<file path="src/rtl/game_scheduler.sv">
// rtl/game_scheduler.sv - frame tick sequencer, game FSM, BCD score and scroll speed ramp
module game_scheduler #(
  parameter int SCORE_FRAMES = 6,
  parameter int SPEED_FRAMES = 600,
  parameter int MIN_SPEED    = 2,
  parameter int MAX_SPEED    = 8
) (
  input  logic        clk,
  input  logic        rst,
  input  logic        frame_start,
  input  logic        game_start_pulse,
  input  logic        game_over_pulse,
  output logic [1:0]  game_tick,
  output logic        scroll_tick,
  output logic [3:0]  scroll_speed,
  output logic [15:0] score,
  output logic        running
);

  localparam logic [1:0] S_IDLE = 2'd0;
  localparam logic [1:0] S_RUN  = 2'd1;
  localparam logic [1:0] S_OVER = 2'd2;

  localparam logic [7:0]  SCORE_LAST = 8'(SCORE_FRAMES - 1);
  localparam logic [11:0] SPEED_LAST = 12'(SPEED_FRAMES - 1);
  localparam logic [3:0]  MIN_SPD    = 4'(MIN_SPEED);
  localparam logic [3:0]  MAX_SPD    = 4'(MAX_SPEED);

  logic [1:0]  state;
  logic [1:0]  state_next;
  logic        enter_run;
  logic [7:0]  score_cnt;
  logic [11:0] speed_cnt;

  // Saturating four-digit BCD increment.
  function automatic logic [15:0] bcd_inc(input logic [15:0] v);
    logic [15:0] r;
    logic        c;
    r = v;
    c = 1'b1;
    if (v != 16'h9999) begin
      for (int i = 0; i < 4; i++) begin
        if (c) begin
          if (r[i*4 +: 4] == 4'd9) begin
            r[i*4 +: 4] = 4'd0;
          end else begin
            r[i*4 +: 4] = r[i*4 +: 4] + 4'd1;
            c = 1'b0;
          end
        end
      end
    end
    return r;
  endfunction

  always_comb begin
    state_next = state;
    case (state)
      S_IDLE, S_OVER: if (game_start_pulse) state_next = S_RUN;
      S_RUN:          if (game_over_pulse)  state_next = S_OVER;
      default:        state_next = S_IDLE;
    endcase
  end

  assign enter_run = (state_next == S_RUN) && (state != S_RUN);
  assign running   = (state == S_RUN);

  always_ff @(posedge clk) begin
    if (rst) begin
      state        <= S_IDLE;
      game_tick    <= 2'b00;
      scroll_tick  <= 1'b0;
      score        <= 16'h0000;
      scroll_speed <= MIN_SPD;
      score_cnt    <= 8'd0;
      speed_cnt    <= 12'd0;
    end else begin
      state <= state_next;
      // A frame_start while either tick is pending is dropped, never deferred.
      game_tick   <= {game_tick[0], frame_start && (game_tick == 2'b00)};
      scroll_tick <= game_tick[0] && (state_next == S_RUN);

      if (enter_run) begin
        score        <= 16'h0000;
        scroll_speed <= MIN_SPD;
        score_cnt    <= 8'd0;
        speed_cnt    <= 12'd0;
      end else if (scroll_tick) begin
        if (score_cnt == SCORE_LAST) begin
          score_cnt <= 8'd0;
          score     <= bcd_inc(score);
        end else begin
          score_cnt <= score_cnt + 8'd1;
        end
        if (speed_cnt == SPEED_LAST) begin
          speed_cnt <= 12'd0;
          if (scroll_speed < MAX_SPD) scroll_speed <= scroll_speed + 4'd1;
        end else begin
          speed_cnt <= speed_cnt + 12'd1;
        end
      end
    end
  end

endmodule

</file>
<file path="config.mk">
export PLATFORM = asap7
export DESIGN_NAME = game_scheduler
export DESIGN_NICKNAME = d
export VERILOG_FILES = /design/src/rtl/game_scheduler.sv
export SDC_FILE = /design/constraint.sdc
export NUM_CORES = 1
export LEC_CHECK = 0
export BUFFER_PORTS_ARGS = -buffer_cell BUFx2_ASAP7_75t_R
export CORE_UTILIZATION = 55
export CORNER = BC
export DETAILED_ROUTE_END_ITERATION = 12
export PLACE_DENSITY = 0.88
export SYNTH_ARGS = -nofsm -noshare
export SYNTH_HDL_FRONTEND = slang
export SYNTH_SLANG_ARGS = --single-unit
</file>
<file path="constraint.sdc">
# times in ps, capacitances in fF
create_clock -name clk -period 230 [get_ports clk]
set_clock_uncertainty 15 [all_clocks]
set_input_delay 69 -clock clk [delete_from_list [all_inputs] [get_ports clk]]
set_output_delay 69 -clock clk [all_outputs]
set_load 5 [all_outputs]
</file>
==> flow_metrics.env <==
export IMPL_rsz0062_at_grt="no"
export IMPL_finalCritPeriodShare=0.968
export IMPL_path_class="reg2out"
export IMPL_syn_nets=268
export IMPL_synthesis_area_sq_um=34.7
export IMPL_wirelength_microns=596
export IMPL_gp_congestion=0.549
export IMPL_cts_repair_resized=0
export IMPL_vias=2496
export IMPL_ant_nets=0
export IMPL_synth_distinct_cells=34
export IMPL_wl_m2_microns=220
export IMPL_nFillCells=329
export IMPL_io_pins=29
export IMPL_routed_wl_m3_microns=309
export IMPL_required_ps=146
export IMPL_clk_latency_ps=40
export IMPL_ir_drop_mv=2.81
export IMPL_clk_pin_slew_worst_paths_ps=27
export IMPL_grt_overflow_total=0
export IMPL_slew_viol_final=0
export IMPL_fmax_mhz=4490
export IMPL_clkPwrFrac=0.295
export IMPL_crit_fanout=5
export IMPL_ys_ff_latch=45
export IMPL_hold_violations=0
export IMPL_wl_m4_microns=49
export IMPL_clockBufferDepth=2
export IMPL_yosysSeqAreaShare=0.378
export IMPL_slew_headroom=0.861
export IMPL_die_h_microns=9.94
export IMPL_cts_tree="built"
export IMPL_initial_utilization=0.562
export IMPL_cts_root_buf="BUFx2"
export IMPL_yosysWarnings=1
export IMPL_clock_sinks=45
export IMPL_nets=313
export IMPL_switching_share=0.234
export IMPL_ys_flop_type="DFFHQNx1"
export IMPL_row_count=29
export IMPL_yosys_top_cells_count="45 x DFFHQNx1, 26 x AND3x1, 24 x INVx1"
export IMPL_p_leak_nw=25.8
export IMPL_wl_per_cell_microns=1.63
export IMPL_p_seq_frac=0.647
export IMPL_drt_pass1_iter_count=4
export IMPL_crit_path_end_kind="output pin"
export IMPL_drc=0
export IMPL_grt_pass1_vias=2399
export IMPL_avgSynthCellArea_sq_um=0.132
export IMPL_grt_start_max_net_pins=22
export IMPL_drt_iter0_markers=48
export IMPL_async_reset_ff_frac=0
export IMPL_tns_ps=0
export IMPL_netlist_area_leader_share=0.378
export IMPL_fin_total_pwr_mw=0.459
export IMPL_status="finished clean"
export IMPL_h_tree_depth=2
export IMPL_grt_usage=0.0782
export IMPL_grt_pass1_wl_microns=1030
export IMPL_crit_path_start_kind="flop"
export IMPL_dp_hpwl_microns=457
export IMPL_min_period_ps=223
export IMPL_top_layer="M5"
export IMPL_cts_buffers=5
export IMPL_pwr_share_comb=0.058
export IMPL_synth_cells=263
export IMPL_intPower_mw=0.351
export IMPL_n_antenna_cell=0
export IMPL_die_w_microns=9.94
export IMPL_p_sw_mw=0.107
export IMPL_worst_pin_slew_ps=44.6
export IMPL_design_core_area_sq_um=61.7
export IMPL_viasPerCell=6.82
export IMPL_whs_ps=21.8
export IMPL_numPortBuffers=28
export IMPL_design_die_area_sq_um=98.8
export IMPL_synthTopCellsByArea="DFFHQNx1 38%, AND3x1 6.6%, NAND2x1 5.3%"
export IMPL_drive_above_1_share=0.354
export IMPL_yosysTopAreaCell="DFFHQNx1"
export IMPL_powerDensity_mw_per_mm2=11500
export IMPL_cp_data_arrival_time_ps=139
export IMPL_setup_violations_final=0
export IMPL_area_growth_pct=15.3
export IMPL_hp_class="reg2reg"
export IMPL_synth_most_common_cell="DFFHQNx1"
export IMPL_cap_violations=0
## state kept, by name, summed over array words and instances, names as in the netlist
register,count
game_tick,2
state,2
scroll_tick,1
score,16
score_cnt,8
speed_cnt,12
scroll_speed,4
## power groups by stage
stage                     logic (mW)  registers (mW)  clock network [mW]
after CTS                     0.0271           0.297               0.137
after global placement        0.0268           0.309                   0
after global routing          0.0280           0.297               0.146
after detailed placement      0.0269           0.309                   0
after floorplan               0.0198           0.308                   0
final                         0.0267           0.297               0.135
## layer usage
layer / vias to the layer above / global-route usage
M4: 27 / 0.0273
M5: 0 / 0.0220
M6: 0 / 0
M2: 1316 / 0.173
M1: 1022 / -
M7: - / 0
M3: 131 / 0.157
## path summary, 6_finish.rpt
| kind | startpoint | end | slack (ps) | cells after the start |
|---|---|---|---|---|
| max | score[12]$_SDFFE_PP0P_ | score[12] | 7 | 3 |
| min reg2reg | game_tick[1]$_SDFF_PP0_ | game_tick[0]$_SDFF_PP0_ | 22 | 1 |
| min | game_tick[1]$_SDFF_PP0_ | game_tick[0]$_SDFF_PP0_ | 22 | 1 |
| max reg2reg | speed_cnt[0]$_SDFFE_PP0P_ | scroll_speed[3]$_SDFFE_PP0P_ | 13 | 5 |
## cell families (layout without fill, tap and decap cells)
kind of cell | after synthesis | count (layout) | synth area share
compound gates | 43 | 43 | 0.164
xor+xnor | 8 | 8 | 0.0383
buf+inv | 38 | 83 | 0.0605
flops | 45 | 45 | 0.378
simple gates | 129 | 129 | 0.359
## cell type report
| class | instances | area (sq um) | share of cell area |
|---|---|---|---|
| multi-input cells | 180 | 19.5 | 0.487 |
| flip-flops and latches | 45 | 13.1 | 0.328 |
| repair buffers | 47 | 3.82 | 0.0955 |
| well taps | 58 | 1.69 | 0.0423 |
| inverters | 29 | 1.34 | 0.0335 |
| clock buffers | 7 | 0.554 | 0.0139 |
## layout by cell type (no fill, tap or decap), drive strengths merged, types with 8 or more instances in the layout
master / Yosys / layout
OR4: 14 / 14
OR3: 19 / 19
AND4: 10 / 10
NAND2: 21 / 21
AND2: 10 / 10
OA21: 13 / 13
DFFHQN: 45 / 45
AND3: 27 / 27
AO21: 8 / 8
NOR2: 10 / 10
INV: 29 / 29
BUF: 9 / 54
## critical path, stage by stage (launching register included)
cell,delay [ps]
DFFHQNx1,49
INVx1,13
BUFx3,17
BUFx2,20
## per-stage QoR
step | instance area (sq um) | setup WS, ps | cells | utilization
3_3_place_gp | 39.4 | 14.6 | 358 | 0.637
3_5_place_dp | 39.4 | 11.8 | 358 | 0.637
6_report | 40.0 | 7.40 | 366 | 0.648
4_1_cts | 39.9 | 4.04 | 365 | 0.646
2_1_floorplan | 34.7 | 11.3 | 263 | -
5_1_grt | 40.0 | 0.692 | 366 | 0.648
## timing repair
action	in CTS	in global routing
setup buffers	0	1
hold buffers	0	0
endpoints found under the setup margin	0	1
Power figures use the tool's default switching activity.
